`src/rtl/redirect_pkg.sv`:
```
// Shared types and constants for the way0 fetch-redirect arbiter.
package redirect_pkg;

  typedef enum logic [1:0] {IDLE, WAIT, FLUSH} state_e;

  localparam int unsigned REQ_TRAP    = 0;
  localparam int unsigned REQ_BRU     = 1;
  localparam int unsigned REQ_DEC     = 2;
  localparam int unsigned REQ_BPU     = 3;

  localparam int unsigned NUM_REQ_DEF = 4;
  localparam int unsigned ADDR_W      = 32;
  localparam int unsigned FCNT_W      = 4;

endpackage

```
`src/rtl/prio_enc.sv`:
```
// Fixed-priority encoder: index 0 wins; one-hot grant plus any-request flag.
module prio_enc #(
  parameter int unsigned N = 4
) (
  input  logic [N-1:0] req,
  output logic [N-1:0] grant_c,
  output logic         valid_c
);

  // Isolate the lowest set bit.
  assign grant_c = req & (~req + N'(1));
  assign valid_c = |req;

endmodule

```
`src/rtl/redirect_arbiter_way0.sv`:
```
// Issues one fetch redirect at a time to the way0 PC unit and holds a
// front-end flush until the jump is consumed plus a short drain window.
module redirect_arbiter_way0
  import redirect_pkg::*;
#(
  parameter int unsigned NUM_REQ      = NUM_REQ_DEF,
  parameter int unsigned FLUSH_CYCLES = 2,
  parameter int unsigned CNT_W        = 16
) (
  input  logic                      clk,
  input  logic                      reset,
  input  logic [NUM_REQ-1:0]        req_i,
  input  logic [NUM_REQ*ADDR_W-1:0] addr_i,
  output logic [NUM_REQ-1:0]        ack_o,
  output logic                      misalign_o,
  input  logic                      pcu_ready_i,
  output logic                      jump_flag_o,
  output logic [ADDR_W-1:0]         jump_addr_o,
  output logic                      jump_slot_o,
  output logic                      flush_o,
  output logic                      busy_o,
  output logic [CNT_W-1:0]          redirect_cnt_o
);

  state_e              state;
  logic [FCNT_W-1:0]   flush_cnt;
  logic [NUM_REQ-1:0]  grant_c;
  logic                grant_valid_c;
  logic [ADDR_W-1:0]   sel_addr_c;

  prio_enc #(.N(NUM_REQ)) u_prio_enc (
    .req     (req_i),
    .grant_c (grant_c),
    .valid_c (grant_valid_c)
  );

  // Target of the granted source (grant is one-hot, so OR-reduce is a mux).
  always_comb begin
    sel_addr_c = '0;
    for (int unsigned k = 0; k < NUM_REQ; k++) begin
      if (grant_c[k]) sel_addr_c = sel_addr_c | addr_i[ADDR_W*k +: ADDR_W];
    end
  end

  always_ff @(posedge clk) begin
    if (reset) begin
      state          <= IDLE;
      flush_cnt      <= '0;
      ack_o          <= '0;
      misalign_o     <= 1'b0;
      jump_flag_o    <= 1'b0;
      jump_addr_o    <= '0;
      jump_slot_o    <= 1'b0;
      flush_o        <= 1'b0;
      busy_o         <= 1'b0;
      redirect_cnt_o <= '0;
    end else begin
      ack_o       <= '0;
      misalign_o  <= 1'b0;
      jump_flag_o <= 1'b0;
      unique case (state)
        IDLE: begin
          if (grant_valid_c) begin
            ack_o <= grant_c;
            if (sel_addr_c[1:0] != 2'b00) begin
              misalign_o <= 1'b1;
            end else begin
              jump_flag_o <= 1'b1;
              jump_addr_o <= {sel_addr_c[ADDR_W-1:3], 3'b000};
              jump_slot_o <= sel_addr_c[2];
              flush_o     <= 1'b1;
              busy_o      <= 1'b1;
              if (redirect_cnt_o != '1) redirect_cnt_o <= redirect_cnt_o + CNT_W'(1);
              state       <= WAIT;
            end
          end
        end
        WAIT: begin
          // The PC unit may consume the jump in the very cycle it is flagged.
          if (pcu_ready_i) begin
            if (FLUSH_CYCLES == 0) begin
              state   <= IDLE;
              flush_o <= 1'b0;
              busy_o  <= 1'b0;
            end else begin
              state     <= FLUSH;
              flush_cnt <= FCNT_W'(FLUSH_CYCLES - 1);
            end
          end
        end
        FLUSH: begin
          if (flush_cnt == '0) begin
            state   <= IDLE;
            flush_o <= 1'b0;
            busy_o  <= 1'b0;
          end else begin
            flush_cnt <= flush_cnt - FCNT_W'(1);
          end
        end
        default: state <= IDLE;
      endcase
    end
  end

endmodule

```
`config.mk`:
```
export PLATFORM = asap7
export DESIGN_NAME = redirect_arbiter_way0
export DESIGN_NICKNAME = d
export VERILOG_FILES = /design/src/rtl/redirect_pkg.sv /design/src/rtl/prio_enc.sv /design/src/rtl/redirect_arbiter_way0.sv
export SDC_FILE = /design/constraint.sdc
export NUM_CORES = 1
export LEC_CHECK = 0
export BUFFER_PORTS_ARGS = -buffer_cell BUFx2_ASAP7_75t_R
export CORE_MARGIN = 2
export CORE_UTILIZATION = 30
export CORNER = WC
export DETAILED_ROUTE_END_ITERATION = 16
export GPL_TIMING_DRIVEN = 0
export PLACE_DENSITY = 0.54
export RECOVER_POWER = 25
export SLEW_MARGIN = 40
export SYNTH_ARGS = -nofsm -noshare
export SYNTH_HDL_FRONTEND = slang
export SYNTH_SLANG_ARGS = --single-unit
```
`constraint.sdc`:
```
# times in ps, capacitances in fF
create_clock -name clk -period 590 [get_ports clk]
set_input_delay 88.5 -clock clk [delete_from_list [all_inputs] [get_ports clk]]
set_output_delay 88.5 -clock clk [all_outputs]
set_load 0.5 [all_outputs]
```
After elaboration in Yosys (flattened, before gate mapping)
Index checks and enable logic that the tools add are counted.
{"block": "op_classes", "add_sub_neg": 3, "eq_ne": 8, "mux": 18, "bitwise": 8, "reduce_logical": 12}
{"op": "$mux W32", "count": 4}
{"op": "$or A32 B32 Y32", "count": 3}
{"op": "$add A16 B1 Y16 const B", "count": 1}
{"op": "$ne A16 B16 Y1 const B", "count": 1}
{"op": "$reduce_and A4 Y1", "count": 3}
{"op": "$ne A2 B2 Y1 const B", "count": 5}
{"op": "$mux W2", "count": 4}
{"op": "$mux W4", "count": 2}
{"op": "$pmux W4 S2", "count": 1}
{"op": "$pmux W2 S3", "count": 1}
{"op": "$reduce_and A3 Y1", "count": 2}
{"op": "$reduce_bool A2 Y1", "count": 3}
{"op": "$mux W1", "count": 5}
{"op": "$add A4 B1 Y4 const B", "count": 1}
{"op": "$and A4 B4 Y4", "count": 1}
{"op": "$logic_not A4 Y1", "count": 1}
{"op": "$not A4 Y4", "count": 1}
{"op": "$reduce_or A4 Y1", "count": 1}
{"op": "$sub A4 B1 Y4 const B", "count": 1}
{"op": "$not A1 Y1", "count": 3}
{"op": "$reduce_or A3 Y1", "count": 1}
{"op": "$eq A2 B1 Y1 const B", "count": 1}
{"op": "$eq A2 B2 Y1 const B", "count": 1}
{"op": "$logic_not A2 Y1", "count": 1}
{"op": "$pmux W1 S2", "count": 1}
{"block": "word_totals", "register_bits": 59, "input_bits": 135, "output_inout_bits": 57}

Depth between registers and ports, before layout
Gate-level depths: netlist (run 1).
{"block": "logic_depth", "word_depth": 14, "mapped_depth": 9, "ltp_nobuf": 5}

Modules after synthesis
Synthesis (run 1) repeated with hierarchy kept, for this count alone.
{"block": "hier_totals", "hier_cells": 436, "hier_area_um2": 53.100}
{"module": "redirect_arbiter_way0", "instances": 1, "cells_each": 428, "area_per_inst_um2": 52.473}
{"module": "prio_enc", "instances": 1, "cells_each": 8, "area_per_inst_um2": 0.627}

Worst setup path after synthesis (run 1)
OpenSTA, ideal clock, no wires.
{"block": "synth_timing", "path_kind": "input -> register", "from": "in req_i[0]", "to": "reg jump_addr_o[29]", "setup_time_ps": 8.2, "t_arrival_ps": 436.8, "required_ps": 581.8, "slack_ps": 144.9, "stages": 9, "cell_sequence": "BUFx6f -> OR3x1 -> NOR3x1 -> OR4x1 -> BUFx6f -> BUFx6f -> OR3x1 -> OA211x2 -> BUFx3"}
{"block": "synth_via", "elab_chain_len": 13, "word_cells_on_any_way": 14, "classes_between": "add/sub: 1; mux: 4; bitwise: 6; reduce/logical: 3"}
{"element": "from (decl)", "line": "redirect_arbiter_way0.sv:12", "rtl": "input logic [NUM_REQ-1:0] req_i,"}
{"element": "$not A4 Y4", "line": "prio_enc.sv:11", "rtl": "assign grant_c = req & (~req + N'(1));"}
{"element": "$add A4 B1 Y4", "line": "prio_enc.sv:11"}
{"element": "$and A4 B4 Y4", "line": "prio_enc.sv:11"}
{"element": "$mux W32", "line": "redirect_arbiter_way0.sv:41", "rtl": "if (grant_c[k]) sel_addr_c = sel_addr_c | addr_i[ADDR_W*k +: ADDR_W];"}
{"element": "$or A32 B32 Y32", "line": "redirect_arbiter_way0.sv:41"}
{"element": "$mux W32", "line": "redirect_arbiter_way0.sv:41"}
{"element": "$or A32 B32 Y32", "line": "redirect_arbiter_way0.sv:41"}
{"element": "$mux W32", "line": "redirect_arbiter_way0.sv:41"}
{"element": "$or A32 B32 Y32", "line": "redirect_arbiter_way0.sv:41"}
{"element": "$mux W32", "line": "redirect_arbiter_way0.sv:41"}
{"element": "$reduce_bool A2 Y1", "line": "redirect_arbiter_way0.sv:65", "rtl": "if (sel_addr_c[1:0] != 2'b00) begin"}
{"element": "$not A1 Y1 (no line)"}
{"element": "$reduce_and A3 Y1 (no line)"}
{"element": "to (signal assigned)", "line": "redirect_arbiter_way0.sv:69", "rtl": "jump_addr_o <= {sel_addr_c[ADDR_W-1:3], 3'b000};"}
{"element": "to (decl)", "line": "redirect_arbiter_way0.sv:18", "rtl": "output logic [ADDR_W-1:0] jump_addr_o,"}
Parallel ways exist; a longest one is shown, timed or not.
A chain may end at the register's enable or synchronous reset.

Final worst setup path (run 1)
{"block": "layout_timing", "from": "reg state[1]", "to": "reg redirect_cnt_o[13]"}
{"block": "layout_via", "elab_chain_len": 2}
{"element": "from (decl)", "line": "redirect_arbiter_way0.sv:25", "rtl": "state_e state;"}
{"element": "from (signal assigned)", "line": "redirect_arbiter_way0.sv:47", "rtl": "state <= IDLE;"}
{"element": "from (signal assigned)", "line": "redirect_arbiter_way0.sv:74", "rtl": "state <= WAIT;"}
{"element": "from (signal assigned)", "line": "redirect_arbiter_way0.sv:82", "rtl": "state <= IDLE;"}
{"element": "$logic_not A2 Y1", "line": "redirect_arbiter_way0.sv:61", "rtl": "unique case (state)"}
{"element": "$reduce_and A4 Y1 (no line)"}
{"element": "to (signal assigned)", "line": "redirect_arbiter_way0.sv:73", "rtl": "if (redirect_cnt_o != '1) redirect_cnt_o <= redirect_cnt_o + CNT_W'(1);"}
{"element": "to (decl)", "line": "redirect_arbiter_way0.sv:22", "rtl": "output logic [CNT_W-1:0] redirect_cnt_o"}
Every way passes these cells.

==> results of run 1 <==
==> power groups by stage <==
stage                     Combinational, W  Sequential (W)  Clock (W)
after CTS                        0.0000797        0.000108  0.0000697
final                            0.0000787        0.000107  0.0000681
after detailed placement         0.0000795        0.000111          0
after global placement           0.0000792        0.000111          0
after floorplan                  0.0000522        0.000111          0
after global routing             0.0000833        0.000108  0.0000726
==> flip-flops by register name, indices dropped and copies added (netlist names) <==
signal,count
jump_slot_o,1
flush_cnt,4
busy_o,1
state,2
misalign_o,1
redirect_cnt_o,16
jump_flag_o,1
jump_addr_o,29
ack_o,4
==> final timing paths <==
check                                        from                  to  slack (ps)  depth (start not counted)
worst min-delay path                     req_i[0]            ack_o[2]          37                          3
worst max-delay path                     state[1]  redirect_cnt_o[13]         130                          6
worst max register to register           state[1]  redirect_cnt_o[13]         130                          6
worst min register to register  redirect_cnt_o[4]   redirect_cnt_o[4]          87                          1
==> through the flow <==
step           std cells  hold WS, ps  total power (W)  util, %  area (um^2)
2_1_floorplan        490        79.52        0.0001628        -        56.67
3_3_place_gp         776        83.64        0.0001901    39.66        73.15
3_5_place_dp         776        85.10        0.0001904    39.66        73.15
4_1_cts              790        33.36        0.0002569    40.50        74.69
5_1_grt              790        32.45        0.0002637    40.50        74.69
6_report             790        36.86        0.0002543    40.50        74.69
==> area by class of cell <==
| class | instances | area [um^2] |
|---|---|---|
| Clock buffer | 13 | 1.473 |
| Tie cell | 3 | 0.1312 |
| Fill cell | 983 | 109.7 |
| Sequential cell | 59 | 17.20 |
| Buffer | 71 | 5.847 |
| Tap cell | 100 | 2.916 |
| Multi-Input combinational cell | 294 | 30.73 |
| Inverter | 63 | 2.756 |
| Timing Repair Buffer | 186 | 13.56 |
| Clock inverter | 1 | 0.07290 |
==> logic make-up after synthesis <==
| kind of cell | count (synthesis) | share of synthesized area (%) |
|---|---|---|
| buffers and inverters | 134 | 15.20 |
| DFF | 59 | 30.40 |
| and+or+nand+nor | 168 | 26.87 |
| AOI/OAI and AO/OA | 126 | 27.44 |
| other | 1 | 0.07730 |
==> worst max-delay path: cells and delay by family (launching register included) <==
family,cells,cell delay (ps)
buf+inv,1,71
flops,1,104
compound gates,2,81
simple gates,3,179
==> cell usage in the layout, fill, tap and decap left out, types with 8 or more instances in the layout <==
cell type / n
OA21x2: 38
BUFx4: 9
AND2x2: 37
NOR2x1: 14
OA211x2: 32
DFFHQNx1: 59
BUFx3: 21
BUFx2: 231
OR3x1: 44
AO22x1: 30
AND3x1: 45
INVx1: 63
OR4x1: 8
==> synthesized netlist by cell type, types with 2 or more instances <==
library cell  instances  area share (%)
INVx1                63             4.9
DFFHQNx1             59              30
AND3x1               45             7.0
BUFx2                45             5.8
OR3x1                44             6.8
OA21x2               38             6.9
AND2x2               37             5.7
OA211x2              32             6.6
AO22x1               30             7.0
BUFx3                21             3.2
NOR2x1               14             2.2
OR4x1                 8             1.4
AO21x1                6            0.93
AO31x2                6             2.5
AOI21x1               6             1.2
AND4x1                5            0.90
BUFx6f                5             1.3
NAND2x1               5            0.77
OR5x1                 4            0.82
OA31x2                3             1.2
OAI21x1               3            0.62
AND5x1                2            0.41
AOI211x1              2            0.62
NOR3x1                2            0.57
OR2x2                 2            0.31
==> layer usage <==
layer / wire length [um] / vias up
M6: 0 / 0
M4: 276 / 121
M2: 710 / 2595
M7: 0 / -
M3: 701 / 346
M5: 139 / 0
M1: - / 2059
==> summary.txt, run 1 <==
Global routing
  • M4 usage: 5.798%
  • Gr usage total: 6.849%
  • Total grt overflow: 0
  • M3 GRT Util: roughly 11%
  • First-pass GRT wire length: between 2000 and 3000 um
  • Largest net degree at the start of global routing: 11
  • Most Crowded Layer GR: M2
  • Global-route M2 utilization: 13.80%
  • Vias in the first global route: about 5,000

Timing
  • Slew margin rel.: between 60% and 70%
  • Max Clock Skew: approximately 6.7 ps
  • TNS Setup: 0 ps
  • RSZ-0062 raised after global routing: false
  • Setup Viol. Count Final: 0
  • Crit path setup slack, layout: between 100 and 150 ps
  • Final hold vios: 0
  • Min cycle time layout: between 400 and 500 ps
  • F_max: 2.174 GHz
  • Max-slew violations: 0
  • Worst slew pin tran: between 100 and 150 ps
  • Final period util: about 78%

Clock network
  • Clock-pin slew on the worst setup and hold paths: between 30 and 40 ps
  • Num Clock Sinks: 59
  • Post-CTS Setup Bufs: 0
  • Later-pin clock latency in the skew report: 91 ps
  • Root buffer cell: BUFx4
  • Post-CTS Hold Buffers: 0
  • CTS tree: done
  • H-tree levels: 3
  • Post_cts resized: 0
  • Num CTS Buffers: 9
  • CTS Buffer Depth: 2

Layout
  • Nets: around 820
  • N_diodes: 0
  • Layout cell share with drive strength beyond 1: 56.38%
  • Area delta synth->final: 32.00%

Power
  • Worst vdd ir: between 800 and 900 uV
  • Lkg Pwr: roughly 950 nW
  • Comb pwr share: 30.9%
  • Internal: between 0.00015 and 0.0002 W
  • Part of the power in registers: 42.3%
  • Switch Pwr: roughly 0.000068 W
  • Clock power frac: a little over a quarter
  • Sw frac: a little over a quarter
  • Cell Pwr Density: between 3000 and 4000 nW/um^2

Yosys
  • Yosys cell types: 26
  • Syn Area/Cell: about 0.12 um^2
  • Synth Instances: approximately 490
  • Synthesized area: 56.59 um^2
  • Warnings from Yosys: 1
  • Synth Flop Type: DFFHQNx1
  • #FFs+latches synth: roughly 60
  • Sequential area share after synthesis: between 30% and 40%
  • FFs w/ async S/R, synth: 0%

Detailed routing
  • Via count: around 5,000
  • Initial DRC count: 52
  • Final Routed Wirelength: between 1500 and 2000 um
  • 1st-pass router iterations: 4
  • Number of remaining DRC errors: 0
  • DR vias/cell: 6.482
  • Avg WL per Cell: 2.314 um
  • Post-DRT Antenna Nets: 0

Floorplanning
  • Horiz. Die Dim: 17.73 um
  • Core Area: 184.4 um^2
  • Initial core utilization: just over 30%
  • Num rows: 50
  • Die Area: 314.5 um^2
  • Die Span Y: about 18 um
  • I/O pins: between 150 and 200

Critical path
  • Critical path cell sequence: AND2x2, OA21x2, AND4x1, BUFx3, AO31x2, AND3x1
  • Startpoint types: flop
  • CP arrival: around 530 ps
  • Crit Path Max Fanout: 10
  • Highest-delay cell along the critical path: DFFHQNx1
  • Crit Path Class: flop to flop
  • Peak per-stage delay on the critical path: slightly above 100 ps
  • Crit. End Element: flop
  • Data required, critical path: 660 ps

Worst hold path
  • Min-Delay Path Class: input port to flop

Placed design
  • Dpl ws: 78.86 ps
  • Final HPWL from detailed placement: 1513 um
  • GP Congestion: ~0.55
  • PortBufs: between 150 and 200

Flow run
  • Max cap viols: 0

Run status
  • Status: completed
Note: power is estimated with default switching activity, not from simulation.
==> run 2: changes to the inputs <==
Settings changed: PLACE_DENSITY 0.54 to 0.56.
Clock period 590 ps to 410 ps, I/O delays scaled along.
==> summary.txt, run 2 (synthesis results as in run 1) <==
Power
  • Sw frac: 26.81% (was 26.87%)
  • Switch Pwr: 0.0001053 W (was 0.00006834 W)
  • Internal: 0.0002864 W (was 0.0001850 W)
  • Lkg Pwr: 987.0 nW (was 953.7 nW)
  • Cell Pwr Density: 5143 nW/um^2 (was 3405 nW/um^2)
  • Worst vdd ir: 1423 uV (was 866.0 uV)
  • Comb pwr share: 29.5% (was 30.9%)
  • Clock power frac: 31.3% (was 26.8%)
  • Part of the power in registers: 39.1% (was 42.3%)

Detailed routing
  • Final Routed Wirelength: 1799 um (was 1828 um)
  • Number of remaining DRC errors: 0 (unchanged)
  • Initial DRC count: 78 (was 52)
  • DR vias/cell: 6.430 (was 6.482)
  • Via count: 5,163 (was 5,121)
  • 1st-pass router iterations: 2 (was 4)
  • Post-DRT Antenna Nets: 0 (unchanged)
  • Avg WL per Cell: 2.240 um (was 2.314 um)

Global routing
  • Gr usage total: 6.733% (was 6.849%)
  • First-pass GRT wire length: 2676 um (was 2728 um)
  • Vias in the first global route: 4,959 (was 4,951)
  • Largest net degree at the start of global routing: 12 (was 11)
  • Total grt overflow: 0 (unchanged)

Flow run
  • Max cap viols: 0 (unchanged)

Critical path
  • Reg2reg end: jump_addr_o[17] (was redirect_cnt_o[13])
  • Crit Path Class: flop to flop (unchanged)
  • R2r worst-path depth: 8 (was 6)
  • CP arrival: 498 ps (was 530 ps)
  • Critical R2R Launch: state[1] (unchanged)
  • Crit Path Max Fanout: 10 (unchanged)
  • Worst Setup EP: jump_addr_o[17] (was redirect_cnt_o[13])
  • Data required, critical path: 499 ps (was 660 ps)
  • Reg2Reg Setup Slack: 1 ps (was 130 ps)
  • Crit. End Element: flop (unchanged)
  • Startpoint types: flop (unchanged)
  • Crit path from: state[1] (unchanged)

Floorplanning
  • Die Span Y: 17.73 um (unchanged)
  • I/O pins: 192 (unchanged)
  • Num rows: 50 (unchanged)
  • Core Area: 184.4 um^2 (unchanged)
  • Initial core utilization: 30.68% (unchanged)
  • Die Area: 314.5 um^2 (unchanged)
  • Horiz. Die Dim: 17.73 um (unchanged)

Clock network
  • Root buffer cell: BUFx4 (unchanged)
  • Clock-pin slew on the worst setup and hold paths: 33 ps (was 30 ps)
  • CTS tree: done (unchanged)
  • Num Clock Sinks: 59 (unchanged)
  • H-tree levels: 3 (unchanged)
  • CTS Buffer Depth: 2 (unchanged)
  • Later-pin clock latency in the skew report: 91 ps (about the same)
  • Num CTS Buffers: 9 (unchanged)
  • Post-CTS Hold Buffers: 0 (unchanged)

Timing
  • Min cycle time layout: 409.0 ps (was 460.1 ps)
  • Final period util: 99.76% (was 77.98%)
  • Setup Viol. Count Final: 0 (unchanged)
  • RSZ-0062 raised after global routing: true (was false)
  • Final hold vios: 0 (unchanged)
  • Worst slew pin tran: 91.55 ps (was 123.6 ps)
  • Max Clock Skew: 6.642 ps (was 6.672 ps)
  • Max-slew violations: 0 (unchanged)
  • F_max: 2.445 GHz (was 2.174 GHz)
  • Crit path setup slack, layout: 0.9779 ps (was 129.9 ps)
  • Slew margin rel.: 71.39% (was 61.39%)

Placed design
  • GP Congestion: 0.5483 (was 0.5461)
  • Final HPWL from detailed placement: 1493 um (was 1513 um)
  • PortBufs: 186 (unchanged)
  • Dpl ws: -71.80 ps (was 78.86 ps)

Layout
  • Layout cell share with drive strength beyond 1: 57.61% (was 56.38%)
  • Max reg flops: 29 (unchanged)
  • N_diodes: 0 (unchanged)
  • Largest Register: jump_addr_o (unchanged)
  • Commonest non-fill, non-tap cell in the layout: BUFx2 (unchanged)
  • Nets: 833 (was 822)
  • Area delta synth->final: 34.91% (was 32.00%)
  • Biggest registers after layout: jump_addr_o x29, redirect_cnt_o x16 (unchanged)
  • Most frequent cells in the layout: BUFx2 (240), INVx1 (63), DFFHQNx1 (59) (was BUFx2 (231), INVx1 (63), DFFHQNx1 (59))
  • Fin util: 41.39% (was 40.50%)

Run status
  • Status: completed (unchanged)

Worst hold path
  • Min-Delay Path Class: input port to flop (unchanged)
[run 2: per-stage QoR]
stage	total power, W	instances	hold slack [ps]	cell area [um^2]	setup TNS, ps
after floorplan	0.0002339	490	79.52	56.73	-109.4
after detailed placement	0.0002735	776	84.51	73.21	-2800
after global placement	0.0002730	776	83.77	73.21	-2648
after global routing	0.0004077	803	5.191	76.34	-113.3
after CTS	0.0003968	803	5.369	76.24	0
final	0.0003926	803	10.58	76.34	0
[run 2: routing by layer]
metal  global-route usage (%)  up-vias  wire length, um
M7                          0        -                0
M6                          0        0                0
M5                      3.552        2              133
M4                      5.773      118              280
M3                      11.07      364              705
M2                      13.22     2596              680
M1                          -     2083                -
[run 2: cell type report]
cell class                      instances  area [um^2]
Clock buffer                           13        1.793
Tie cell                                3       0.1312
Multi-Input combinational cell        294        30.92
Timing Repair Buffer                  197        14.43
Tap cell                              100        2.916
Clock inverter                          3       0.2916
Sequential cell                        59        17.20
Inverter                               63        2.756
Buffer                                 71        5.890
Fill cell                            1007        108.1
[run 2: worst min-delay path by stage]
| stage | startpoint | end | slack (ps) | cells past startpoint |
|---|---|---|---|---|
| finish | req_i[0] | ack_o[2] | 11 | 3 |
| global route | req_i[0] | ack_o[2] | 5 | 3 |
| CTS | req_i[0] | ack_o[2] | 5 | 3 |
| detailed placement | redirect_cnt_o[15] | redirect_cnt_o[15] | 85 | 1 |
| global placement | redirect_cnt_o[15] | redirect_cnt_o[15] | 84 | 1 |
| floorplan | redirect_cnt_o[4] | redirect_cnt_o[4] | 80 | 1 |
[run 2: power groups by stage]
stage                     clock network, W   logic, W  registers (W)
final                             0.000123   0.000116       0.000154
after global routing              0.000131   0.000123       0.000154
after CTS                         0.000126   0.000117       0.000154
after detailed placement                 0   0.000114       0.000160
after global placement                   0   0.000113       0.000160
after floorplan                          0  0.0000749       0.000159
[run 2: what timing repair did]
action | in CTS | in global routing
setup buffers | 11 | 0
endpoints found under the setup margin | 47 | 32
gates resized for setup | 2 | 3
pin swaps | 2 | 0
[run 2: worst max-delay path: stages, from the launching register on]
cell      delay (ps)
DFFHQNx1          82
AND2x2            41
OAI21x1           18
OR4x1             67
BUFx6f            38
BUFx6f            32
OR3x1             45
OA211x2           54
BUFx3             28
==> run 3: changes to the inputs <==
Settings changed: CORE_ASPECT_RATIO from default to 1.2, HOLD_SLACK_MARGIN from default to 6.0, SKIP_LAST_GASP from default to 1.
==> summary.txt, run 3 (synthesis results as in run 1) <==
Critical path
  • CP top delay family: simple AND/OR/NAND/NOR gates (unchanged)
  • Buffers and inverters on the worst path: 3 (unchanged)
  • Crit. End Element: flop (unchanged)
  • CP arrival: 497 ps (was 498 ps)
  • Crit Path Max Fanout: 10 (unchanged)
  • Data required, critical path: 497 ps (was 499 ps)
  • Peak per-stage delay on the critical path: 85 ps (was 82 ps)
  • Startpoint types: flop (unchanged)
  • Critical path cell sequence: AND2x2, OAI21x1, OR4x1, BUFx6f, BUFx6f, OR3x1, OA211x2, BUFx3 (unchanged)
  • Most used cell, CP: BUFx6f (unchanged)
  • Crit Path Class: flop to flop (unchanged)
  • Highest-delay cell along the critical path: DFFHQNx1 (unchanged)

Timing
  • Hold Slack: 13.72 ps (was 10.58 ps)
  • Slew margin rel.: 70.97% (was 71.39%)
  • Final period util: 99.87% (was 99.76%)
  • Setup Viol. Count Final: 0 (unchanged)
  • RSZ-0062 raised after global routing: true (unchanged)
  • Max Clock Skew: 5.367 ps (was 6.642 ps)
  • Min cycle time layout: 409.5 ps (was 409.0 ps)
  • F_max: 2.442 GHz (was 2.445 GHz)
  • Max-slew violations: 0 (unchanged)
  • Worst slew pin tran: 92.89 ps (was 91.55 ps)
  • Final hold vios: 0 (unchanged)

Placed design
  • PortBufs: 186 (unchanged)
  • Area post-placement: 73.50 um^2 (was 73.21 um^2)
  • GP Congestion: 0.5587 (was 0.5483)
  • Final HPWL from detailed placement: 1525 um (was 1493 um)

Layout
  • Area delta synth->final: 35.38% (was 34.91%)
  • Layout cell share with drive strength beyond 1: 57.67% (was 57.61%)
  • Most frequent cells in the layout: BUFx2 (239), INVx1 (63), DFFHQNx1 (59) (was BUFx2 (240), INVx1 (63), DFFHQNx1 (59))
  • Max reg flops: 29 (unchanged)
  • Largest Register: jump_addr_o (unchanged)
  • Commonest non-fill, non-tap cell in the layout: BUFx2 (unchanged)
  • Fill cells: 1,005 (was 1,007)
  • Biggest registers after layout: jump_addr_o x29, redirect_cnt_o x16 (unchanged)
  • N_diodes: 0 (unchanged)
  • Post-route cell area: 76.60 um^2 (was 76.34 um^2)
  • Fin util: 41.35% (was 41.39%)
  • Nets: 835 (was 833)

Power
  • Sw frac: 26.95% (was 26.81%)
  • Internal: 0.0002762 W (was 0.0002864 W)
  • Cell Pwr Density: 4952 nW/um^2 (was 5143 nW/um^2)
  • Lkg Pwr: 987.9 nW (was 987.0 nW)
  • Part of the power in registers: 40.5% (was 39.1%)
  • Worst vdd ir: 1544 uV (was 1423 uV)
  • Switch Pwr: 0.0001022 W (was 0.0001053 W)
  • Clock power frac: 28.5% (was 31.3%)
  • Comb pwr share: 31.0% (was 29.5%)

Floorplanning
  • Horiz. Die Dim: 16.54 um (was 17.73 um)
  • Die Span Y: 19.04 um (was 17.73 um)
  • Initial core utilization: 30.55% (was 30.68%)
  • Die Area: 314.9 um^2 (was 314.5 um^2)
  • Core Area: 185.2 um^2 (was 184.4 um^2)
  • I/O pins: 192 (unchanged)
  • Num rows: 55 (was 50)

Clock network
  • H-tree levels: 3 (unchanged)
  • Num Clock Sinks: 59 (unchanged)
  • Post-CTS Hold Buffers: 0 (unchanged)
  • CTS tree: done (unchanged)
  • Clock-pin slew on the worst setup and hold paths: 32 ps (was 33 ps)
  • Num CTS Buffers: 9 (unchanged)
  • CTS Buffer Depth: 2 (unchanged)
  • Root buffer cell: BUFx4 (unchanged)
  • Later-pin clock latency in the skew report: 90 ps (was 91 ps)

Detailed routing
  • Initial DRC count: 114 (was 78)
  • Final Routed Wirelength: 1849 um (was 1799 um)
  • 1st-pass router iterations: 4 (was 2)
  • Via count: 5,237 (was 5,163)
  • Avg WL per Cell: 2.271 um (was 2.240 um)
  • DR vias/cell: 6.434 (was 6.430)
  • Post-DRT Antenna Nets: 0 (unchanged)
  • Number of remaining DRC errors: 0 (unchanged)

Worst hold path
  • Min-Delay Path Class: input port to flop (unchanged)

Flow run
  • Max cap viols: 0 (unchanged)

Run status
  • Status: completed (unchanged)

Global routing
  • Gr usage total: 6.882% (was 6.733%)
  • Largest net degree at the start of global routing: 11 (was 12)
  • Total grt overflow: 0 (unchanged)
  • First-pass GRT wire length: 2746 um (was 2676 um)
  • Vias in the first global route: 5,051 (was 4,959)
run 3: path summary, 6_finish.rpt:
kind	from	endpoint	slack (ps)	cells after the start
max	state[0]	jump_addr_o[25]	0.5	8
min	req_i[0]	ack_o[2]	14	3
max reg2reg	state[0]	jump_addr_o[25]	0.5	8
min reg2reg	redirect_cnt_o[15]	redirect_cnt_o[15]	85	1
run 3: per-layer routing:
metal	vias to the layer above	part of all wire, %	routed length [um]	track usage [%]
M1	2086	-	-	-
M2	2659	35	654	13.12
M3	361	42	772	12.34
M4	131	14	252	4.811
M5	0	9.2	170	3.894
M6	0	0	0	0
M7	-	0	0	0
run 3: cell type report:
| class | instances | area, um^2 | share of cell area, % |
|---|---|---|---|
| Tie cell | 3 | 0.1312 | 0.1713 |
| Timing Repair Buffer | 199 | 14.58 | 19.03 |
| Sequential cell | 59 | 17.20 | 22.46 |
| Clock inverter | 3 | 0.2187 | 0.2855 |
| Clock buffer | 12 | 1.531 | 1.998 |
| Buffer | 71 | 6.051 | 7.899 |
| Inverter | 63 | 2.756 | 3.597 |
| Multi-Input combinational cell | 294 | 30.92 | 40.37 |
| Tap cell | 110 | 3.208 | 4.187 |
run 3: stage by stage:
step,cells,worst slack (ps),total power [W],setup TNS [ps]
after floorplan,490,-5.473,0.0002339,-109.4
after global placement,786,-66.28,0.0002733,-2610
after detailed placement,786,-67.37,0.0002738,-2654
after CTS,809,-0.2617,0.0003824,-0.2617
after global routing,814,-10.28,0.0003932,-169.1
final,814,0.5404,0.0003794,0
run 3: worst register-to-register path, stage delays in order, from the launching register on:
cell and delay [ps]:
DFFHQNx1 85, AND2x2 42, OAI21x1 18, OR4x1 66, BUFx6f 37, BUFx6f 34
OR3x1 43, OA211x2 54, BUFx3 29
run 3: timing repair:
action                     4_1_cts  5_1_grt
pin swaps                        2        0
setup buffers                    8        5
gates resized for setup          3        6
setup endpoints to repair       47       40
run 3: power by group through the flow:
stage / Sequential [W] / Combinational (W) / Clock (W)
after floorplan: 0.000159 / 0.0000749 / 0
after global placement: 0.000160 / 0.000114 / 0
after detailed placement: 0.000160 / 0.000114 / 0
after CTS: 0.000154 / 0.000118 / 0.000111
after global routing: 0.000154 / 0.000124 / 0.000115
final: 0.000154 / 0.000118 / 0.000108
